**src/rtl/stream_upsizer.sv**
```systemverilog
// stream_upsizer: packs RATIO narrow beats into one wide word with lane keep mask.
// Optional idle-flush of partial words when STREAM_UPSIZER_TIMEOUT_EN is defined.
module stream_upsizer #(
  parameter int N       = 32,
  parameter int RATIO   = 4,
  parameter int TIMEOUT = 16
) (
  input  logic                 clk,
  input  logic                 rst_n,
  input  logic                 s_valid,
  input  logic [N-1:0]         s_data,
  input  logic                 s_last,
  output logic                 s_ready,
  output logic                 m_valid,
  output logic [N*RATIO-1:0]   m_data,
  output logic [RATIO-1:0]     m_keep,
  output logic                 m_last,
  input  logic                 m_ready
);
  localparam int IW = $clog2(RATIO);

  if (RATIO < 2 || RATIO > 16 || TIMEOUT < 1 || TIMEOUT > 255) begin : g_bad_param
    $error("stream_upsizer: RATIO or TIMEOUT out of range");
  end

  logic [IW-1:0]      r_idx;
  logic [N-1:0]       r_acc [RATIO-1];
  logic               r_m_valid;
  logic [N*RATIO-1:0] r_m_data;
  logic [RATIO-1:0]   r_m_keep;
  logic               r_m_last;
  logic               w_beat;
  logic               w_close;
  logic               w_flush;
  logic               w_load;
  logic [N*RATIO-1:0] w_data;
  logic [RATIO-1:0]   w_keep;

  assign s_ready = ~r_m_valid | m_ready;
  assign w_beat  = s_valid & s_ready;
  assign w_close = w_beat & (s_last | (r_idx == IW'(RATIO-1)));
  assign w_load  = w_close | w_flush;
  assign m_valid = r_m_valid;
  assign m_data  = r_m_data;
  assign m_keep  = r_m_keep;
  assign m_last  = r_m_last;

  // Lanes below the index come from the accumulator; the closing beat lands at the index.
  for (genvar i = 0; i < RATIO; i++) begin : g_lane
    assign w_keep[i] = (IW'(i) < r_idx) | (w_close & (IW'(i) == r_idx));
    if (i < RATIO-1) begin : g_acc
      always_ff @(posedge clk)
        if (w_beat && !w_close && r_idx == IW'(i)) r_acc[i] <= s_data;
      assign w_data[i*N +: N] = !w_keep[i] ? '0 : (IW'(i) < r_idx) ? r_acc[i] : s_data;
    end else begin : g_top
      assign w_data[i*N +: N] = w_keep[i] ? s_data : '0;
    end
  end

`ifdef STREAM_UPSIZER_TIMEOUT_EN
  logic [7:0] r_cnt;
  assign w_flush = ~w_beat & s_ready & (r_idx != '0) & (r_cnt == 8'(TIMEOUT));
  always_ff @(posedge clk or negedge rst_n)
    if (!rst_n) r_cnt <= '0;
    else r_cnt <= (w_beat || r_idx == '0 || w_flush) ? '0 :
                  (r_cnt == 8'(TIMEOUT)) ? r_cnt : r_cnt + 8'd1;
`else
  assign w_flush = 1'b0;
`endif

  always_ff @(posedge clk or negedge rst_n)
    if (!rst_n) begin
      r_m_valid <= 1'b0;
      r_m_data  <= '0;
      r_m_keep  <= '0;
      r_m_last  <= 1'b0;
      r_idx     <= '0;
    end else begin
      if (w_load) begin
        r_m_valid <= 1'b1;
        r_m_data  <= w_data;
        r_m_keep  <= w_keep;
        r_m_last  <= w_close & s_last;
      end else if (m_ready) begin
        r_m_valid <= 1'b0;
      end
      r_idx <= w_load ? '0 : w_beat ? r_idx + IW'(1) : r_idx;
    end
endmodule

```
**config.mk**
```make
export PLATFORM = asap7
export DESIGN_NAME = stream_upsizer
export DESIGN_NICKNAME = d
export VERILOG_FILES = /design/src/rtl/stream_upsizer.sv
export SDC_FILE = /design/constraint.sdc
export NUM_CORES = 1
export LEC_CHECK = 0
export BUFFER_PORTS_ARGS = -buffer_cell BUFx2_ASAP7_75t_R
export CAP_MARGIN = 20
export CORE_UTILIZATION = 30
export CORNER = WC
export CTS_CLUSTER_DIAMETER = 5
export DETAILED_ROUTE_END_ITERATION = 12
export HOLD_SLACK_MARGIN = 10.0
export PLACE_DENSITY = 0.49
export SETUP_SLACK_MARGIN = 15.0
export SLEW_MARGIN = 20
export SYNTH_ARGS = -nofsm -noshare
export SYNTH_HDL_FRONTEND = slang
export SYNTH_SLANG_ARGS = --single-unit
```
**constraint.sdc**
```tcl
# times in ps, capacitances in fF
create_clock -name clk -period 1070 [get_ports clk]
set_clock_uncertainty 15 [all_clocks]
set_input_delay 160.5 -clock clk [delete_from_list [all_inputs] [get_ports clk]]
set_output_delay 160.5 -clock clk [all_outputs]
set_load 2 [all_outputs]
```
# After elaboration in Yosys (flattened, before gate mapping)
# Memory sizes are Yosys's and may differ from the RTL's.
# Index checks and enable logic that the tools add are counted.
dict set report totals {
  ff_bits 136
  in_bits 37
  output_inout_bits 135
  mem_count 1
  ramBits 96
}
dict set report op_classes {
  bitwise 13
  muxes 23
  reduce_logical 10
  add_sub_neg 1
  magnitude_cmp 3
  eq_ne 6
}
# name depth word_bits read_ports rd_ports_with_merged_regs wr line_no
set mem_list {}
lappend mem_list {r_acc 3 32 3 0 1 27} ;# logic [N-1:0] r_acc [RATIO-1];
# op count
set ops {}
lappend ops {{2-to-1 mux 32 bit} 9}
lappend ops {{OR reduction 32 bit} 2}
lappend ops {{2-to-1 mux 1 bit} 10}
lappend ops {{2-to-1 mux 2 bit} 4}
lappend ops {{AND 1 bit} 7}
lappend ops {{bitwise OR 1 bit} 5}
lappend ops {{== test 2 bit (first input constant)} 2}
lappend ops {{== test 2 bit (second input constant)} 2}
lappend ops {{logical AND 1 bit} 4}
lappend ops {{< comparator 1 x 2 -> 1 bit (first input constant)} 2}
lappend ops {{nonzero test 2 bit} 2}
lappend ops {{adder 2 x 1 -> 2 bit (second input constant)} 1}
lappend ops {{== test 1 x 2 -> 1 bit (first input constant)} 1}
lappend ops {{== test 2 x 1 -> 1 bit (second input constant)} 1}
lappend ops {{zero test 2 bit} 1}
lappend ops {{< comparator 2 bit (first input constant)} 1}
lappend ops {{zero test 1 bit} 1}
lappend ops {{NOT 1 bit} 1}

# Logic depth before layout (Yosys ltp)
# Gate-level depths: netlist of run 1.
dict set report logic_depth {
  depth_word 12
  mapped_depth 7
  mapped_depth_nobuf 4
}

# Worst setup path after synthesis of run 1
# No wires, ideal clock.
dict set report synth_timing {
  path_type {input to register}
  startpoint {input s_valid}
  endpoint {memory r_acc[1][24], in the netlist r_acc[0][56]}
  n_path_buf 3
  required_ps 1026.9
  arrival_ps 394.7
  setup_slack_ps 632.3
  cell_stages 6
  setup_time_ps 28.1
  path_cell_list {OA21x2 -> BUFx6f -> AND4x2 -> BUFx12f -> BUFx5 -> AO21x2}
}
dict set report synth_between {
  elab_chain_cells 10
}
# item line_no
set synth_rtl {}
lappend synth_rtl {{start, declared} 10} ;# input logic s_valid,
lappend synth_rtl {{AND 1 bit *} 40} ;# assign w_beat = s_valid & s_ready;
lappend synth_rtl {{AND 1 bit} 41} ;# assign w_close = w_beat & (s_last | (r_idx == IW'(RATIO-1)));
lappend synth_rtl {{zero test 1 bit} 53} ;# if (w_beat && !w_close && r_idx == IW'(i)) r_acc[i] <= s_data;
lappend synth_rtl {{logical AND 1 bit *} 53}
lappend synth_rtl {{logical AND 1 bit} 53}
lappend synth_rtl {{2-to-1 mux 1 bit} 53}
lappend synth_rtl {{2-to-1 mux 1 bit (implied by the code)} 53}
lappend synth_rtl {{OR reduction 32 bit (no line)} n/a}
lappend synth_rtl {{2-to-1 mux 2 bit (no line) / 2-to-1 mux 1 bit (equally long branches) (2 in a row)} n/a}
lappend synth_rtl {{end, declared} 27}
# Every way passes the cells marked *; elsewhere a longest branch is shown, timed or not.

# Worst setup path after layout of run 1
dict set report layout_timing {
  startpoint {register r_idx[0]}
  endpoint {memory r_acc[2][13], in the netlist r_acc[0][77]}
}
dict set report layout_between {
  elab_chain_cells 11
}
# item line_no
set layout_rtl {}
lappend layout_rtl {{start, declared} 26} ;# logic [IW-1:0] r_idx;
lappend layout_rtl {{start signal, assigned} 87} ;# r_idx <= w_load ? '0 : w_beat ? r_idx + IW'(1) : r_idx;
lappend layout_rtl {{== test 2 bit} 41}
lappend layout_rtl {{bitwise OR 1 bit} 41}
lappend layout_rtl {{AND 1 bit} 41}
lappend layout_rtl {{zero test 1 bit} 53}
lappend layout_rtl {{logical AND 1 bit (2 in a row)} 53}
lappend layout_rtl {{2-to-1 mux 1 bit} 53}
lappend layout_rtl {{2-to-1 mux 1 bit (implied by the code)} 53}
lappend layout_rtl {{OR reduction 32 bit (no line)} n/a}
lappend layout_rtl {{2-to-1 mux 2 bit (no line) / 2-to-1 mux 1 bit (equally long branches) (2 in a row)} n/a}
# Several ways; a longest one is shown, not always the timed one.

==> flow_summary.ini, run 1 <==
[finish]
syn2layout_area_growth_pct = 23.3
layout-drive-gt1-share = 0.284
fin_util = 0.374
fillerInstances = 2378
diodes = 0
fin_nets = 1342
post_layout_nonfiller_instances = 1501
final_area_um2 = 184

[pwr]
power_mw = 1.00
p_per_area_nw_per_um2 = 5450
vdd_drop_max_uv = 1410
power.leakage_nw = 1940

[logic_synthesis]
ys.flop_type = DFFASRHQNx1
yosysWarnings = 2
yosys.area.top_type = DFFASRHQNx1
async_reset_ff_frac = 0.586
ys_seq_elements = 232
synth_area_um2 = 150
syn_avg_cell_area_um2 = 0.142
ys_seq_area_frac = 0.532
synthTopCellsByCount = INVx1, DFFASRHQNx1, AO21x1, DFFHQNx1, NOR2x1
synth_top_area_frac = 0.345
ys_top_cells_by_area = DFFASRHQNx1, DFFHQNx1, AO21x1, NOR2x1, INVx1
yosysUniqueCellTypes = 27
netlist_instances = 1050
synth_most_common_cell = INVx1

[clock_tree]
cts_tree = done
clockRootBuffer = BUFx8
clk_pin_slew_ps = 16
cts_setup_buffers = 0
hold_buffers = 0
cts_sinks = 232
cts_max_level = 2
cts_buffer_depth = 3
clk_latency_ps = 132
cts_resized = 0
numCtsBuffers = 40

[placed_design]
place_area_um2 = 165
dp_hpwl_um = 2200
place_ws_ps = 349
io_buffers = 171
dp.cells = 1423
place.gp.congestion = 0.516

[routing]
drt_iter0_markers = 261
topRoutingLayerUsed = M5
vias = 10200
wl_m2_um = 1520
drc_errors = 0
wl_m4_um = 293
routedWlPerCell_um = 2.34
firstDrtPassIters = 4
drt-total-wl_um = 3510
vias_per_cell = 6.82
dr_wl_m3_um = 1560
antenna_left = 0

[timing]
whs_ps = 32.4
slew-limit-headroom = 0.254
period_share = 0.663
setup_viol = 0
finalHoldViolations = 0
rsz0062_at_grt = no
finalCriticalPeriod_ps = 709
fin_setup_tns_ps = 0
tightest_slew_ps = 239
fmax_mhz = 1410
slew_violations = 0
layout_setup_ws_ps = 361

[critical_path]
crit_path_end_kind = flop
slowest_stage = DFFASRHQNx1
cp-start-kind = flop
arrival_ps = 809
critPathLaunch = r_idx[0]
critPathKind = flop to flop
rr_startpoint = r_idx[0]
path_max_fanout = 35
cp.required_ps = 1170
critPathMaxStageDelay_ps = 175
crit_buf_inv = 2
r2r_cells = 5
ff2ff_setup_slack_ps = 361
crit_family = buffers and inverters
reg2reg_to = r_acc[0][77]
crit_chain = BUFx3 -> AND4x2 -> BUFx5 -> NOR2x1 -> AO21x1

[floorplanning]
core_area_um2 = 493
die_area_um2 = 592
die_h_um = 24.3
die_x_um = 24.3
start_util = 0.304
pin_count = 172
fp-row-count = 82

[flow_run]
maxCapViolations = 0

[global_routing]
grt_max_degree = 76
grt_pass1_vias = 9292
grt_use_total = 0.0715
grt_pass1_wl_um = 5320
grt.overflow.total = 0

[outcome]
status = finished clean

[hold_path]
min_path_type = input pin to asynchronous set/reset pin
==> layout by cell type, fill, tap and decap left out, types with 3 or more instances in the layout <==
cell         netlist  layout
BUFx6f             2       3
DFFASRHQNx1      136     136
AO32x1            32      32
BUFx8              0       5
NAND2x1           68      68
BUFx3             21       4
AND3x1            33      33
AO221x1           32      32
INVx3              0       7
TIEHIx1            1     136
AO21x2             8       8
OA21x2            68      68
INVx1            169     168
BUFx10             0       7
BUFx24             0       7
BUFx5              3       4
BUFx2             78     177
OAI21x1            3       3
DFFHQNx1          96      96
AOI21x1           32      32
AO21x1           123     123
AND2x2             4       4
BUFx16f            0      37
INVx5              0       6
OA211x2           32      32
INVx6              0       3
NOR2x1            96      96
==> cell families (layout without fill, tap and decap cells) <==
kind of cell           count (synthesis)  in the layout  synth area share
AOI/OAI and AO/OA                    330            330             0.232
DFF                                  232            232             0.532
and+or+nand+nor                      207            207             0.122
other                                  1            136          0.000292
buffers and inverters                280            432             0.113
==> metal layers <==
layer  vias to the layer above  GRT usage
M3                         471      0.132
M1                        3803          -
M5                           0     0.0231
M7                           -          0
M2                        5825      0.171
M4                         142     0.0271
M6                           0          0
==> worst max-delay path by stage <==
stage / endpoint / slack (ps) / cells after the start
after floorplan: r_acc[0][56] / 632 / 6
after global placement: m_data[77] / 357 / 6
after detailed placement: m_data[75] / 349 / 6
after CTS: r_acc[0][71] / 363 / 5
after global routing: r_acc[0][71] / 317 / 5
final: r_acc[0][77] / 361 / 5
==> cell type report <==
class                      instances  area, µm²  area share
multi-input combinational        537       53.0       0.287
tie                              136       5.95      0.0323
sequential                       232       79.5       0.431
clock buffer                      58       17.2      0.0933
tap                              164       4.78      0.0259
inverter                         169       7.42      0.0403
clock inverter                    16       1.78     0.00965
timing repair buffer             189       14.7      0.0796
==> worst reg2reg max path, stage by stage, from the launching register on <==
cell and delay, ps:
DFFASRHQNx1 175, BUFx3 121, AND4x2 169, BUFx5 132, NOR2x1 43, AO21x1 37
==> report_power, final <==
part           internal [mW]  switching (mW)
clock network          0.275           0.115
registers              0.312          0.0460
logic                  0.128           0.128
total                  0.715           0.288
==> flip-flops by register name (all words and copies together) (netlist names) <==
| register | count |
|---|---|
| m_keep | 4 |
| r_idx | 2 |
| r_acc | 96 |
| m_last | 1 |
| m_valid | 1 |
| m_data | 128 |
Note: power is estimated with default switching activity, not from simulation.
==> run 2: changes to the inputs <==
Clock period 1070 ps to 660 ps, I/O delays scaled along.
==> flow_summary.ini, run 2 (same netlist as run 1, synthesis figures left out) <==
[clock_tree]
cts_setup_buffers = 0
clockRootBuffer = BUFx8
cts_max_level = 2
cts_buffer_depth = 3
clk_latency_ps = 132
clk_pin_slew_ps = 15
numCtsBuffers = 42
hold_buffers = 37
cts_tree = done
cts_sinks = 232

[routing]
antenna_left = 0
firstDrtPassIters = 4
vias_per_cell = 6.73
wl_m2_um = 1480
wl_m4_um = 271
drc_errors = 0
drt_iter0_markers = 244
dr_wl_m3_um = 1620
routedWlPerCell_um = 2.27
vias = 10400
drt-total-wl_um = 3500

[floorplanning]
fp-row-count = 82
start_util = 0.304
die_h_um = 24.3
die_x_um = 24.3
core_area_um2 = 493
pin_count = 172
die_area_um2 = 592

[finish]
mostFrequentLayoutCells = BUFx2, INVx1, DFFASRHQNx1, TIEHIx1, AO21x1
largest_reg_flops = 128
final_common_cell = BUFx2
diodes = 0
syn2layout_area_growth_pct = 24.4
fin_nets = 1383
layout-drive-gt1-share = 0.306
post_layout_nonfiller_instances = 1543

[timing]
finalHoldViolations = 0
fin_setup_tns_ps = 0
period_share = 0.830
fmax_mhz = 1830
setup_viol = 0
slew-limit-headroom = 0.294
slew_violations = 0
finalCriticalPeriod_ps = 548
tightest_slew_ps = 226
rsz0062_at_grt = no

[critical_path]
critPathKind = flop to flop
crit_path_end_kind = flop
arrival_ps = 646
cp.required_ps = 758
cp-start-kind = flop
path_max_fanout = 65

[pwr]
vdd_drop_max_uv = 2190
p_per_area_nw_per_um2 = 8520
power.leakage_nw = 1950

[global_routing]
grt_use_total = 0.0716
grt.overflow.total = 0
grt_pass1_wl_um = 5340
grt_max_degree = 71
grt_pass1_vias = 9623

[hold_path]
min_path_type = input pin to asynchronous set/reset pin

[flow_run]
maxCapViolations = 0

[placed_design]
dp_hpwl_um = 2200
dp.cells = 1429
io_buffers = 171
place.gp.congestion = 0.524

[outcome]
status = finished clean
[run 2: worst max-delay path: stages, from the launching register on]
cell and delay, ps:
DFFASRHQNx1 113, BUFx5 116, AND4x2 82, BUFx5 98, NOR2x1 42, AO21x1 40
[run 2: layer usage]
metal	track usage	up-vias	part of all wire
M1	-	3886	-
M2	0.168	5874	0.42
M3	0.139	483	0.46
M4	0.0230	146	0.077
M5	0.0223	0	0.037
M6	0	0	0
M7	0	-	0
[run 2: path summary, 6_finish.rpt]
path | from | to | slack, ps | cells past startpoint
max reg2reg | r_idx[0] | r_acc[0][86] | 112 | 5
max | r_idx[0] | r_acc[0][86] | 112 | 5
min in group clk | s_valid | r_idx[0] | 25 | 4
min | rst_n | m_data[12] | 15 | 3
max in group asynchronous | rst_n | m_data[118] | 552 | 3
min reg2reg | m_keep[0] | m_keep[0] | 67 | 1
[run 2: stage by stage]
| stage | total power, mW | utilization | hold WS [ps] | area (µm²) | setup slack, ps |
|---|---|---|---|---|---|
| after CTS | 1.60 | 0.378 | 15.0 | 186 | 114 |
| after detailed placement | 1.00 | 0.336 | 67.7 | 165 | 126 |
| final | 1.58 | 0.378 | 15.2 | 186 | 112 |
| after floorplan | 0.905 | - | 55.8 | 155 | 268 |
| after global routing | 1.64 | 0.378 | 12.7 | 186 | 91.8 |
| after global placement | 1.00 | 0.336 | 66.9 | 165 | 132 |
[run 2: cell type report]
type	count	area, µm²
Timing Repair Buffer	228	17.5
Clock inverter	13	1.39
Tap cell	164	4.78
Tie cell	136	5.95
Fill cell	2387	307
Multi-Input combinational cell	537	53.0
Clock buffer	64	16.4
Inverter	169	7.42
Sequential cell	232	79.5
[run 2: power by group]
group	switching, mW	internal, mW
sequential	0.0736	0.506
combinational	0.207	0.209
clock	0.176	0.411
total	0.457	1.13
==> run 3: changes to the inputs <==
Settings changed: PLACE_DENSITY 0.49 to 0.51.
Clock period 660 ps to 462 ps, I/O delays scaled along.
==> flow_summary.ini, run 3 (same netlist as run 1, synthesis figures left out) <==
[outcome]
status = finished clean

[timing]
fin_setup_tns_ps = 0
slew_violations = 0
tightest_slew_ps = 206
slew-limit-headroom = 0.356
finalHoldViolations = 0
layout_setup_ws_ps = 27.3
setup_viol = 0
rsz0062_at_grt = yes
finalCriticalPeriod_ps = 435
fmax_mhz = 2300
period_share = 0.941

[finish]
diodes = 0
largest_reg_flops = 128
mostFrequentLayoutCells = BUFx2, INVx1, DFFASRHQNx1, TIEHIx1, AO21x1
layout-drive-gt1-share = 0.332
final_common_cell = BUFx2
fin_nets = 1436
fillerInstances = 2394
syn2layout_area_growth_pct = 27.5

[critical_path]
slowest_stage = BUFx5
cp-start-kind = flop
crit_buf_inv = 1
critPathKind = flop to flop
critPathMaxStageDelay_ps = 117
path_max_fanout = 65
cp.required_ps = 561
crit_chain = BUFx5 -> NOR2x1 -> AO21x1 -> AND3x1 -> AO21x1
arrival_ps = 534
crit_family = buffers and inverters
crit_path_end_kind = flop
crit_top_cell = AO21x1

[routing]
antenna_left = 0
drt_iter0_markers = 318
drc_errors = 0
vias_per_cell = 6.65
drt-total-wl_um = 3760
firstDrtPassIters = 4
routedWlPerCell_um = 2.36
vias = 10600

[clock_tree]
cts_tree = done
clockRootBuffer = BUFx8
cts_sinks = 232
clk_latency_ps = 134
cts_setup_buffers = 0
cts_buffer_depth = 3
numCtsBuffers = 41
clk_pin_slew_ps = 15
cts_max_level = 2

[floorplanning]
die_h_um = 24.3
start_util = 0.304
die_area_um2 = 592
die_x_um = 24.3
pin_count = 172
fp-row-count = 82
core_area_um2 = 493

[global_routing]
grt_max_degree = 66
grt_use_total = 0.0772
grt.overflow.total = 0
grt_pass1_wl_um = 5680
grt_pass1_vias = 10000

[pwr]
p_per_area_nw_per_um2 = 12000
power.leakage_nw = 2030
vdd_drop_max_uv = 3310

[placed_design]
io_buffers = 171
place.gp.congestion = 0.525
place_ws_ps = 29.6
dp_hpwl_um = 2330

[hold_path]
min_path_type = input pin to flop

[flow_run]
maxCapViolations = 0
-- run 3: cell count changes in the layout (fill, tap and decap cells not counted), sizes merged --
cell	delta
BUF	+52
CKINVDC	+1
-- run 3: per-stage QoR --
stage / cells / power [mW] / hold slack (ps) / area (µm²) / utilization
2_1_floorplan: 1185 / 1.29 / 26.1 / 155 / -
6_report: 1596 / 2.28 / 17.3 / 191 / 0.387
3_3_place_gp: 1444 / 1.44 / 67.7 / 167 / 0.339
5_1_grt: 1596 / 2.37 / 10.6 / 191 / 0.387
4_1_cts: 1594 / 2.30 / 11.7 / 190 / 0.387
3_5_place_dp: 1444 / 1.44 / 65.8 / 167 / 0.339
-- run 3: final timing paths --
check / endpoint / startpoint / cells after the start / slack (ps)
max in group asynchronous: m_data[67] / rst_n / 5 / 342
min: m_data[44] / s_data[12] / 4 / 17
max reg2reg: m_data[79] / r_idx[0] / 5 / 27
max: m_data[79] / r_idx[0] / 5 / 27
min in group asynchronous: m_data[88] / rst_n / 5 / 27
min reg2reg: m_keep[0] / m_keep[0] / 1 / 67
-- run 3: report_power, final --
part           internal [mW]  leakage, nW  switching (mW)  total [mW]
Combinational          0.306         1040           0.300       0.607
Clock                  0.587          373           0.261       0.848
Sequential             0.723          610           0.104       0.827
-- run 3: what timing repair did --
action	4_1_cts	5_1_grt
setup endpoints to repair	0	37
hold buffers	74	2
endpoints found under the hold margin	262	2
-- run 3: cell type report --
class                           instances  area, µm²  area share
Multi-Input combinational cell        537       53.0       0.278
Clock buffer                           62       16.1      0.0846
Tie cell                              136       5.95      0.0312
Tap cell                              164       4.78      0.0251
Inverter                              169       7.42      0.0389
Sequential cell                       232       79.5       0.417
Timing Repair Buffer                  282       21.9       0.115
Clock inverter                         14       1.95      0.0102
-- run 3: worst reg2reg max path: cells and delay by family (launching register included) --
family                 cells  stage delay (ps)
buffers and inverters      1              117
DFF                        1              113
and+or+nand+nor            2               98
AOI/OAI and AO/OA          2               74
-- run 3: metal layers --
layer | global-route usage | wire length, µm | vias to the layer above
M2 | 0.176 | 1520 | 5942
M1 | - | - | 3992
M3 | 0.156 | 1780 | 553
M5 | 0.0195 | 134 | 0
M6 | 0 | 0 | 0
M7 | 0 | 0 | -
M4 | 0.0265 | 322 | 132
